[config.mk]
export PLATFORM = asap7
export DESIGN_NAME = seq_calc_alu
export DESIGN_NICKNAME = d
export VERILOG_FILES = /design/src/rtl/calc_pkg.sv /design/src/rtl/seq_shift_mult.sv /design/src/rtl/seq_calc_alu.sv
export SDC_FILE = /design/constraint.sdc
export NUM_CORES = 1
export LEC_CHECK = 0
export ABC_AREA = 1
export ABC_CLOCK_PERIOD_IN_PS = 765
export BUFFER_PORTS_ARGS = -buffer_cell BUFx4_ASAP7_75t_R
export CAP_MARGIN = 30
export CELL_PAD_IN_SITES_DETAIL_PLACEMENT = 0
export CELL_PAD_IN_SITES_GLOBAL_PLACEMENT = 2
export CORE_ASPECT_RATIO = 0.8
export CORE_MARGIN = 3
export CORE_UTILIZATION = 42
export CORNER = WC
export CTS_BUF_LIST = BUFx4_ASAP7_75t_R BUFx8_ASAP7_75t_R
export DETAILED_ROUTE_END_ITERATION = 8
export HOLD_SLACK_MARGIN = 5.0
export PLACE_DENSITY_LB_ADDON = 0.1
export SLEW_MARGIN = 20
export SYNTH_ARGS = -nofsm -noshare
export SYNTH_HDL_FRONTEND = slang
export SYNTH_SLANG_ARGS = --single-unit
[constraint.sdc]
# times in ps, capacitances in fF
create_clock -name clk -period 765 [get_ports clk]
set_input_delay 38.25 -clock clk [delete_from_list [all_inputs] [get_ports clk]]
set_output_delay 38.25 -clock clk [all_outputs]
set_load 2 [all_outputs]
[src/rtl/calc_pkg.sv]
// Shared definitions for the sequential calculator ALU.
//   CALC_W          default operand/result width
//   OP_CLR..OP_XOR  3-bit opcodes presented on the ope input
//   state_t         controller state encoding (ST_IDLE, ST_MUL)
package calc_pkg;

  localparam int CALC_W = 8;

  localparam logic [2:0] OP_CLR = 3'b000;
  localparam logic [2:0] OP_ADD = 3'b001;
  localparam logic [2:0] OP_SUB = 3'b010;
  localparam logic [2:0] OP_MUL = 3'b011;
  localparam logic [2:0] OP_AND = 3'b100;
  localparam logic [2:0] OP_OR  = 3'b101;
  localparam logic [2:0] OP_NOT = 3'b110;
  localparam logic [2:0] OP_XOR = 3'b111;

  typedef enum logic {
    ST_IDLE = 1'b0,
    ST_MUL  = 1'b1
  } state_t;

endpackage

[src/rtl/seq_shift_mult.sv]
// Iterative unsigned shift-add multiplier, one multiplier bit per clock.
// Ports:
//   clk, rst        clock, asynchronous active-high reset (aborts a run)
//   start           load operands and begin; ignored while busy
//   a, b            multiplicand, multiplier (N bits)
//   busy            high while steps remain
//   done            high during the final step's cycle
//   product         2N-bit accumulator value after the current step
// product is the combinational next accumulator so the caller can capture
// the finished result on the same edge as the N-th step.
module seq_shift_mult
  import calc_pkg::*;
#(
  parameter int N = CALC_W
) (
  input  logic           clk,
  input  logic           rst,
  input  logic           start,
  input  logic [N-1:0]   a,
  input  logic [N-1:0]   b,
  output logic           busy,
  output logic           done,
  output logic [2*N-1:0] product
);

  localparam int CW = $clog2(N + 1);

  logic [CW-1:0]  cnt;
  logic [2*N-1:0] mcand;
  logic [2*N-1:0] acc;
  logic [2*N-1:0] acc_next;
  logic [N-1:0]   mplr;
  logic           run;
  logic           last;

  assign last     = run && (cnt == CW'(N - 1));
  assign acc_next = acc + (mplr[0] ? mcand : '0);

  always_ff @(posedge clk or posedge rst) begin
    if (rst) begin
      run   <= 1'b0;
      cnt   <= '0;
      mcand <= '0;
      mplr  <= '0;
      acc   <= '0;
    end else if (start && !run) begin
      run   <= 1'b1;
      cnt   <= '0;
      mcand <= {{N{1'b0}}, a};
      mplr  <= b;
      acc   <= '0;
    end else if (run) begin
      acc   <= acc_next;
      mcand <= mcand << 1;
      mplr  <= mplr >> 1;
      cnt   <= cnt + CW'(1);
      if (last) run <= 1'b0;
    end
  end

  assign busy    = run;
  assign done    = last;
  assign product = acc_next;

endmodule

[src/rtl/seq_calc_alu.sv]
// Clocked calculator ALU with accumulator register and start/busy/done
// handshake. Add/sub/logic/clear complete in one cycle; multiply runs
// N steps in seq_shift_mult.
// Ports:
//   clk, rst   clock, asynchronous active-high reset
//   start      request, accepted when idle
//   ope        opcode (see calc_pkg)
//   uas        use saved result res as second operand (NOT: sole operand)
//   in1, in2   operands (N bits)
//   busy       multiply in progress
//   done       one-cycle pulse when res/err were written
//   res        accumulator / last result
//   err        out-of-range flag of the last completed op
// Build option: define SEQ_CALC_SAT_EN to clamp add/mul overflow to all
// ones and sub underflow to zero instead of wrapping.
//
// state   | meaning
// ST_IDLE | waiting for start; single-cycle ops complete here
// ST_MUL  | multiplier stepping, further starts ignored
module seq_calc_alu
  import calc_pkg::*;
#(
  parameter int N = CALC_W
) (
  input  logic         clk,
  input  logic         rst,
  input  logic         start,
  input  logic [2:0]   ope,
  input  logic         uas,
  input  logic [N-1:0] in1,
  input  logic [N-1:0] in2,
  output logic         busy,
  output logic         done,
  output logic [N-1:0] res,
  output logic         err
);

  state_t         state;
  logic [N-1:0]   op_b;
  logic [N:0]     sum;
  logic [N-1:0]   diff;
  logic           borrow;
  logic [N-1:0]   alu_res;
  logic           alu_err;
  logic           m_start;
  logic           m_busy;
  logic           m_done;
  logic [2*N-1:0] m_prod;
  logic           m_ovf;
  logic [N-1:0]   mul_res;

  assign op_b   = uas ? res : in2;
  assign sum    = {1'b0, in1} + {1'b0, op_b};
  assign diff   = in1 - op_b;
  assign borrow = in1 < op_b;

  always_comb begin
    alu_res = '0;
    alu_err = 1'b0;
    case (ope)
      OP_ADD: begin
        alu_err = sum[N];
`ifdef SEQ_CALC_SAT_EN
        alu_res = sum[N] ? '1 : sum[N-1:0];
`else
        alu_res = sum[N-1:0];
`endif
      end
      OP_SUB: begin
        alu_err = borrow;
`ifdef SEQ_CALC_SAT_EN
        alu_res = borrow ? '0 : diff;
`else
        alu_res = diff;
`endif
      end
      OP_AND:  alu_res = in1 & op_b;
      OP_OR:   alu_res = in1 | op_b;
      OP_NOT:  alu_res = ~(uas ? res : in1);
      OP_XOR:  alu_res = in1 ^ op_b;
      default: alu_res = '0;
    endcase
  end

  // Multiplier is only kicked from idle, so a start during busy is dropped.
  assign m_start = start && (state == ST_IDLE) && !m_busy && (ope == OP_MUL);
  assign m_ovf   = |m_prod[2*N-1:N];
`ifdef SEQ_CALC_SAT_EN
  assign mul_res = m_ovf ? '1 : m_prod[N-1:0];
`else
  assign mul_res = m_prod[N-1:0];
`endif

  seq_shift_mult #(.N(N)) u_mult (
    .clk     (clk),
    .rst     (rst),
    .start   (m_start),
    .a       (in1),
    .b       (op_b),
    .busy    (m_busy),
    .done    (m_done),
    .product (m_prod)
  );

  always_ff @(posedge clk or posedge rst) begin
    if (rst) begin
      state <= ST_IDLE;
      res   <= '0;
      err   <= 1'b0;
      done  <= 1'b0;
      busy  <= 1'b0;
    end else begin
      done <= 1'b0;
      case (state)
        ST_IDLE: begin
          if (start) begin
            if (ope == OP_MUL) begin
              state <= ST_MUL;
              busy  <= 1'b1;
            end else begin
              res  <= alu_res;
              err  <= alu_err;
              done <= 1'b1;
            end
          end
        end
        ST_MUL: begin
          if (m_done) begin
            res   <= mul_res;
            err   <= m_ovf;
            done  <= 1'b1;
            busy  <= 1'b0;
            state <= ST_IDLE;
          end
        end
        default: state <= ST_IDLE;
      endcase
    end
  end

endmodule
==> results of run 1 <==
[synth_stat cells (all sizes together) (11+ instances only)]
library cell | number | area, sq um
AO21 | 41 | 3.587
OA21 | 14 | 1.429
XOR2 | 29 | 4.666
DFFASRHQN | 57 | 21.61
NOR2 | 62 | 5.832
NOR3 | 11 | 2.420
BUF | 22 | 2.552
AO22 | 29 | 3.805
OAI21 | 48 | 5.599
AOI21 | 45 | 5.249
NAND2 | 76 | 6.882
INV | 134 | 5.992
[registers in the layout, indices dropped and copies added (netlist names)]
name	count
u_mult.mcand	16
err	1
u_mult.busy	1
done	1
state	1
busy	1
res	8
u_mult.acc	16
u_mult.cnt	4
u_mult.mplr	8
[per-layer routing]
metal / up-vias / track usage, % / share of wire [%]
M7: - / 0 / 0
M6: 0 / 0 / 0
M5: 0 / 1.073 / 2.2
M4: 25 / 1.839 / 7.8
M3: 240 / 9.412 / 42
M2: 3351 / 15.15 / 48
M1: 2225 / - / -
[stage by stage]
step	power [mW]	cell area, sq um	utilization (%)	hold slack (ps)	cells
floorplan	0.3214	81.81	-	47.64	703
global placement	0.3524	85.76	47.07	83.30	809
detailed placement	0.3537	85.76	47.07	86.28	809
CTS	0.4086	88.03	48.32	17.94	832
global route	0.4255	88.03	48.32	16.20	832
finish	0.4062	88.03	48.32	19.33	832
[power by group]
part           internal (mW)  total [mW]  switching [mW]
registers             0.0926       0.117          0.0248
logic                 0.0926       0.235           0.141
clock network         0.0294      0.0541          0.0247
[how the worst max path moves through the flow]
stage | start | end | slack [ps] | depth (start not counted)
final | res[0] | res[6] | 78 | 16
after global routing | res[0] | res[6] | 50 | 16
after CTS | res[0] | res[6] | 74 | 16
after detailed placement | uas | res[6] | 68 | 18
after global placement | uas | res[6] | 76 | 18
after floorplan | res[0] | res[6] | 120 | 16
[cells by family (layout without fill, tap and decap cells)]
| logic type | count (synthesis) | in the layout | synth area share (%) |
|---|---|---|---|
| AOI/OAI and AO/OA | 208 | 208 | 30.33 |
| xor gates and xnor gates | 29 | 29 | 5.879 |
| adders and majority gates | 8 | 8 | 1.690 |
| buffers and inverters | 156 | 197 | 10.77 |
| DFF | 57 | 57 | 27.23 |
| other | 1 | 57 | 0.05512 |
| and+or+nand+nor | 188 | 188 | 24.05 |
[worst min-delay path, stage by stage]
cell,delay (ps)
BUFx4,38
AO22x1,31
AO21x1,26
[final cells by class]
class / instances / share of cell area [%]
flip-flops and latches: 57 / 24.54
clock inverters: 2 / 0.1656
multi-input cells: 433 / 55.85
repair buffers: 48 / 5.101
well taps: 88 / 2.915
tie cells: 57 / 2.832
clock buffers: 13 / 1.756
inverters: 134 / 6.840
==> out/metrics.yaml, run 1 <==
status:
  status: "finished, final reports clean"
critical_path:
  critPathArrivalTime_ps: 769
  crit_type: "reg -> reg"
  slowest_stage: "DFFASRHQNx1"
  crit_fanout: 3
  crit_chain: "NOR2x1 -> INVx1 -> NAND2x1 -> AND2x2 -> FAx1 -> INVx1 -> MAJx2 -> OAI21x1 -> INVx1 -> OA21x2 -> MAJx2 -> FAx1 -> AND2x2 -> OR5x1 -> NOR2x1 -> OAI21x1"
  r2r_start: "res[0]"
  crit_path_end_kind: "register"
  r2r_cells: 16
  r2r-end: "res[6]"
  critical_path.max_stage_delay_ps: 94
  critPathTopFamily: "simple AND/OR/NAND/NOR gates"
  ff2ff_setup_slack_ps: 78
  path_buf_inv: 3
  start_kind: "register"
  cp.required_ps: 847
  path_common_cell: "INVx1"
sta:
  worstMarginPinSlew_ps: 231.0
  fin_skew_ps: 6.095
  finalCritPeriodShare_pct: 89.77
  setup_viol: 0
  drv_slew: 0
  fin_ws_ps: 78.23
  fin_crit_ps: 686.8
  setup_tns_ps: 0
  slew_headroom_pct: 27.81
  fmax_ghz: 1.456
  rsz0062_at_grt: "no"
  hold_viol: 0
cts:
  numCtsBuffers: 9
  clk_pin_slew_ps: 31
  post_cts_resized: 0
  clock_path_buffers: 2
  hold_buffers: 8
  clock-root-buffer: "BUFx4"
  cts_tree: "done"
  insertion_delay_ps: 89
  cts.sinks: 57
  postCtsSetupRepairBufs: 0
  cts_max_level: 3
layout:
  multi_input_area_sq_um: 49.16
  fin_nets: 767
  final_common_cell: "INVx1"
  final_cell_mix: "126 x INVx1, 72 x NAND2x1, 57 x DFFASRHQNx1, 57 x TIEHIx1, 55 x NOR2x1"
  area_delta_synth_final_pct: 10.93
  final_layout_size_suffix_gt1_share_pct: 20.56
  antenna_cells: 0
  regArea_sq_um: 21.61
  fillers: 1024
floorplan:
  core_sq_um: 182.2
  die_y_microns: 18.29
  initial_core_util_pct: 43.56
  row_count: 44
  die_area_sq_um: 390.9
  dieWidth_microns: 21.37
  io_pins: 34
placement:
  gp_congestion: 0.5804
  pre_cts_slack_ps: 68.37
  hpwl_microns: 1513
  io_buffer_count: 33
drt:
  wl_per_cell_microns: 2.212
  drt_iter0_drc: 87
  m2Wirelength_microns: 881
  vias: 5841
  dr.pass1.iters: 4
  dr_wl_m3_microns: 775
  drc_errors: 0
  finalWirelength_microns: 1840
  wl_m4_microns: 143
  antenna_left: 0
  vias_per_cell: 7.020
power_and_ir_drop:
  powerDensity_mw_per_mm2: 4614
  peakVddDrop_v: 0.001929
  p_leak_nw: 848.3
synth:
  synthDistinctLibCells: 36
  synth_ff_type: "DFFASRHQNx1"
  ys_ff_latch: 57
  syn-mean-instance-area_sq_um: 0.1227
  netlist_area_sq_um: 79.36
  synthArstFlopShare_pct: 100.0
  syn_inst: 647
  ys_warn_count: 1
  seq_area_frac_synth_pct: 27.23
global_route:
  grtUsageTotal_pct: 5.631
  gr-total-overflow: 0
  grt_pass1_vias: 5306
  grt_first_pass_wirelength_microns: 2835
  grt_max_degree: 37
worst_hold_path:
  min_to: "u_mult.mcand[7]"
  hold_class: "in -> reg"
  hp-start: "in1[7]"
  hold_depth: 3
flow_run:
  cap_viol_max_count: 0
Note: power is estimated with default switching activity, not from simulation.
==> run 2, diff against run 1 <==
Settings changed: BUFFER_PORTS_ARGS -buffer_cell BUFx4_ASAP7_75t_R to -buffer_cell BUFx2_ASAP7_75t_R, SLEW_MARGIN 20 to default.
==> run 2 against run 1 <==
Via count grew 1.3%. Non-clock buffer count grew 4. Highest routed layer unchanged. Final cell count grew 0.60%. Critical path depth is the same. Fmax shrank 0.27%. Power shrank 2.2%. Die area is the same.
==> out/metrics.yaml, run 2 (synthesized netlist as in run 1, its figures left out) <==
global_route:
  grt_util_m2_pct: 15.13
  grt_max_degree: 36
  m4_usage_pct: 1.869
  gr-usage-m3_pct: 8.950
  grt_pass1_vias: 5199
  gr-total-overflow: 0
  grtUsageTotal_pct: 5.556
  grt_first_pass_wirelength_microns: 2814
  grt_most_used_layer: "M2"
cts:
  clk_pin_slew_ps: 33
  clock-root-buffer: "BUFx4"
  insertion_delay_ps: 91
  postCtsSetupRepairBufs: 0
  cts_tree: "done"
  cts_max_level: 3
  clock_path_buffers: 2
  cts.sinks: 57
  numCtsBuffers: 9
sta:
  fin_hold_ws_ps: 11.15
  fmax_ghz: 1.452
  rsz0062_at_grt: "no"
  setup_viol: 0
  fin_ws_ps: 76.37
  fin_crit_ps: 688.6
  worstMarginPinSlew_ps: 232.3
  setup_tns_ps: 0
  finalCritPeriodShare_pct: 90.02
  slew_headroom_pct: 27.42
  hold_viol: 0
  fin_skew_ps: 6.233
  drv_slew: 0
floorplan:
  row_count: 44
  die_area_sq_um: 390.9
  core_sq_um: 182.2
  dieWidth_microns: 21.37
  die_y_microns: 18.29
  io_pins: 34
  initial_core_util_pct: 43.56
drt:
  wl_per_cell_microns: 2.167
  vias: 5915
  vias_per_cell: 7.067
  finalWirelength_microns: 1814
  antenna_left: 0
  drt_iter0_drc: 94
  drc_errors: 0
  dr.pass1.iters: 4
layout:
  antenna_cells: 0
  final_cell_count_no_fill: 837
  final_layout_size_suffix_gt1_share_pct: 21.09
  top_regs: "u_mult.acc x16, u_mult.mcand x16"
  final_common_cell: "INVx1"
  fin_nets: 771
  area_delta_synth_final_pct: 9.829
  final_cell_mix: "126 x INVx1, 72 x NAND2x1, 57 x DFFASRHQNx1, 57 x TIEHIx1, 55 x NOR2x1"
placement:
  place_inst: 811
  gp_congestion: 0.5639
  io_buffer_count: 33
  pre_cts_slack_ps: 74.87
  hpwl_microns: 1475
critical_path:
  crit_fanout: 3
  r2r_cells: 16
  r2r_start: "res[0]"
  critPathArrivalTime_ps: 772
  crit_path_end_kind: "register"
  cp-startpoint: "res[0]"
  cp.required_ps: 849
  r2r-end: "res[6]"
  ff2ff_setup_slack_ps: 76
  crit_type: "reg -> reg"
  start_kind: "register"
flow_run:
  cap_viol_max_count: 0
status:
  status: "finished, final reports clean"
power_and_ir_drop:
  p_clk_share_pct: 12.5
  power_frac_comb_pct: 57.8
  p_sw_uw: 193.0
  peakVddDrop_v: 0.001302
  p_int_uw: 203.3
  p_leak_nw: 820.5
  seqPwrFrac_pct: 29.7
  powerDensity_mw_per_mm2: 4556
  sw_frac_of_total_pct: 48.59
worst_hold_path:
  hold_class: "in -> async"
[run 2: cell types whose count changed in the layout (fill, tap and decap cells not counted), sizes merged]
cell and delta:
BUF +2, INV +3
[run 2: what timing repair did]
action                                 CTS  global route
endpoints found under the hold margin   43             0
resized for setup                        0             0
hold buffers                            10             0
[run 2: layout make-up]
| class | count | area [sq um] |
|---|---|---|
| fillers | 972 | 95.03 |
| multi-input cells | 433 | 49.16 |
| flip-flops and latches | 57 | 21.61 |
| inverters | 134 | 6.022 |
| repair buffers | 52 | 3.805 |
| well taps | 88 | 2.566 |
| tie cells | 57 | 2.493 |
| clock buffers | 11 | 1.123 |
| clock inverters | 5 | 0.3791 |
[run 2: how the worst max path moves through the flow]
stage               endpoint  slack [ps]  depth (start not counted)
global route          res[6]          48                         16
detailed placement    res[6]          75                         18
finish                res[6]          76                         16
CTS                   res[6]          77                         16
floorplan             res[6]         120                         16
global placement      res[6]          84                         18
[run 2: power groups by stage]
stage          clock (mW)  sequential, mW  combinational (mW)
2_1_floorplan           0           0.114               0.207
3_3_place_gp            0           0.119               0.229
3_5_place_dp            0           0.120               0.229
4_1_cts            0.0508           0.118               0.230
5_1_grt            0.0533           0.120               0.243
6_report           0.0496           0.118               0.230
[run 2: metrics by stage]
step	util, %	total power [mW]	instance area [sq um]
floorplan	-	0.3214	81.81
global placement	46.61	0.3478	84.93
detailed placement	46.61	0.3484	84.93
CTS	47.84	0.3994	87.16
global route	47.84	0.4166	87.16
finish	47.84	0.3971	87.16
[run 2: worst max-delay path, stage by stage (launching register included)]
cell         delay [ps]
DFFASRHQNx1          94
NOR2x1               24
INVx1                28
NAND2x1              25
AND2x2               37
FAx1                 33
INVx1                35
MAJx2                50
OAI21x1              30
INVx1                18
OA21x2               38
MAJx2                43
FAx1                 75
AND2x2               39
OR5x1                75
NOR2x1               21
OAI21x1              15
[run 2: metal layers]
metal | vias up | wire, microns
M6 | 0 | 0
M2 | 3326 | 853
M1 | 2235 | -
M5 | 0 | 46
M3 | 322 | 741
M4 | 32 | 174
M7 | - | 0
==> run 3, diff against run 2 <==
Settings changed: RECOVER_POWER from default to 50.
==> run 3 against run 2 <==
The flow now finishes with violations (max-slew violations). Worst setup slack stayed put. Hold slack better by 0.44 ps. Count of clock-buffer cells in the layout unchanged. Via count did not move. Clock power barely moved. Core utilization about the same. Flip-flop and latch count stayed put. Cell area barely moved. Routed wire length unchanged. Sequential power about the same. Fmax stayed put. Largest power group unchanged. Highest routed layer unchanged.
==> out/metrics.yaml, run 3 (synthesized netlist as in run 1, its figures left out) <==
critical_path:
  cp.required_ps: 849
  critPathTopFamily: "simple AND/OR/NAND/NOR gates"
  r2r_cells: 16
  critPathArrivalTime_ps: 772
  crit_chain: "NOR2x1 -> INVx1 -> NAND2x1 -> AND2x2 -> FAx1 -> INVx1 -> MAJx2 -> OAI21x1 -> INVx1 -> OA21x2 -> MAJx2 -> FAx1 -> AND2x2 -> OR5x1 -> NOR2x1 -> OAI21x1"
  crit_fanout: 3
  r2r-end: "res[6]"
  crit_type: "reg -> reg"
  slowest_stage: "DFFASRHQNx1"
  critical_path.max_stage_delay_ps: 94
  cp-startpoint: "res[0]"
  path_common_cell: "INVx1"
  ff2ff_setup_slack_ps: 76
  r2r_start: "res[0]"
  crit_path_end_kind: "register"
  start_kind: "register"
  path_buf_inv: 3
global_route:
  grt_pass1_vias: 5199
  gr-total-overflow: 0
  grt_most_used_layer: "M2"
  m4_usage_pct: 1.869
  gr-usage-m3_pct: 8.950
  grtUsageTotal_pct: 5.556
  grt_max_degree: 36
  grt_util_m2_pct: 15.13
  grt_first_pass_wirelength_microns: 2814
sta:
  fin_skew_ps: 6.233
  fin_hold_ws_ps: 11.59
  rsz0062_at_grt: "no"
  fmax_ghz: 1.452
  finalCritPeriodShare_pct: 90.02
  slew_headroom_pct: -50.10
  setup_tns_ps: 0
  setup_viol: 0
  fin_crit_ps: 688.6
  worstMarginPinSlew_ps: 480.3
  drv_slew: 36
  hold_viol: 0
worst_hold_path:
  hold_class: "in -> reg"
  hold_depth: 3
  hp-start: "in1[0]"
  min_to: "u_mult.mcand[0]"
layout:
  fin_nets: 771
  fillers: 971
  finalInstanceArea_sq_um: 87.13
  area_delta_synth_final_pct: 9.792
  antenna_cells: 0
  final_core_util_pct: 47.82
  final_cell_mix: "127 x INVx1, 72 x NAND2x1, 57 x DFFASRHQNx1, 57 x TIEHIx1, 55 x NOR2x1"
  top_regs: "u_mult.acc x16, u_mult.mcand x16"
  final_layout_size_suffix_gt1_share_pct: 20.96
  final_common_cell: "INVx1"
floorplan:
  row_count: 44
  initial_core_util_pct: 43.56
  die_y_microns: 18.29
  die_area_sq_um: 390.9
  io_pins: 34
  core_sq_um: 182.2
  dieWidth_microns: 21.37
power_and_ir_drop:
  powerDensity_mw_per_mm2: 4558
  fin_total_pwr_uw: 397.1
  p_leak_nw: 819.8
  peakVddDrop_v: 0.001302
cts:
  cts_tree: "done"
  post_cts_resized: 0
  clk_pin_slew_ps: 33
  clock_path_buffers: 2
  cts_max_level: 3
  clock-root-buffer: "BUFx4"
  cts.sinks: 57
  insertion_delay_ps: 91
  numCtsBuffers: 9
drt:
  wl_per_cell_microns: 2.167
  wl_m4_microns: 174
  vias: 5915
  dr.pass1.iters: 4
  drc_errors: 0
  antenna_left: 0
  vias_per_cell: 7.067
  finalWirelength_microns: 1814
  m2Wirelength_microns: 853
  drt_iter0_drc: 94
  dr_wl_m3_microns: 741
placement:
  gp_congestion: 0.5639
  io_buffer_count: 33
  hpwl_microns: 1475
  place_area_sq_um: 84.93
status:
  violations: "max-slew violations"
  status: "finished with violations"
flow_run:
  cap_viol_max_count: 0
-- run 3: final cells by class --
cell class                      instances  area (sq um)  area share (%)
Clock buffer                           11         1.123           1.288
Clock inverter                          5        0.3791          0.4351
Inverter                              134         5.992           6.878
Timing Repair Buffer                   52         3.805           4.367
Sequential cell                        57         21.61           24.80
Tie cell                               57         2.493           2.861
Multi-Input combinational cell        433         49.16           56.43
Tap cell                               88         2.566           2.945
-- run 3: metal layers --
metal,vias to the layer above,part of all wire (%)
M6,0,0
M3,322,41
M5,0,2.5
M7,-,0
M4,32,9.6
M1,2235,-
M2,3326,47
-- run 3: repair_timing --
item	in CTS	in global routing
endpoints found under the hold margin	43	0
setup buffers	0	0
hold buffers	10	0
-- run 3: worst max-delay path by stage --
stage                     endpoint  slack [ps]  cells past startpoint
final                       res[6]          76                     16
after floorplan             res[6]         120                     16
after CTS                   res[6]          77                     16
after global routing        res[6]          48                     16
after global placement      res[6]          84                     18
after detailed placement    res[6]          75                     18
-- run 3: where the power goes --
group	internal, mW	switching [mW]	leakage [nW]
clock network	0.0222	0.0273	23.8
logic	0.0885	0.140	681
registers	0.0926	0.0253	115
-- run 3: worst reg2reg max path, stage by stage (launching register included) --
cell and delay [ps]:
DFFASRHQNx1 94, NOR2x1 24, INVx1 28, NAND2x1 25, AND2x2 37, FAx1 33
INVx1 35, MAJx2 50, OAI21x1 30, INVx1 19, OA21x2 38, MAJx2 43
FAx1 75, AND2x2 39, OR5x1 75, NOR2x1 21, OAI21x1 15
-- run 3: stage by stage --
stage / setup slack (ps) / instances
final: 76.37 / 837
after global routing: 47.70 / 837
after CTS: 77.26 / 837
after detailed placement: 74.87 / 811
after global placement: 83.86 / 811
after floorplan: 119.6 / 703
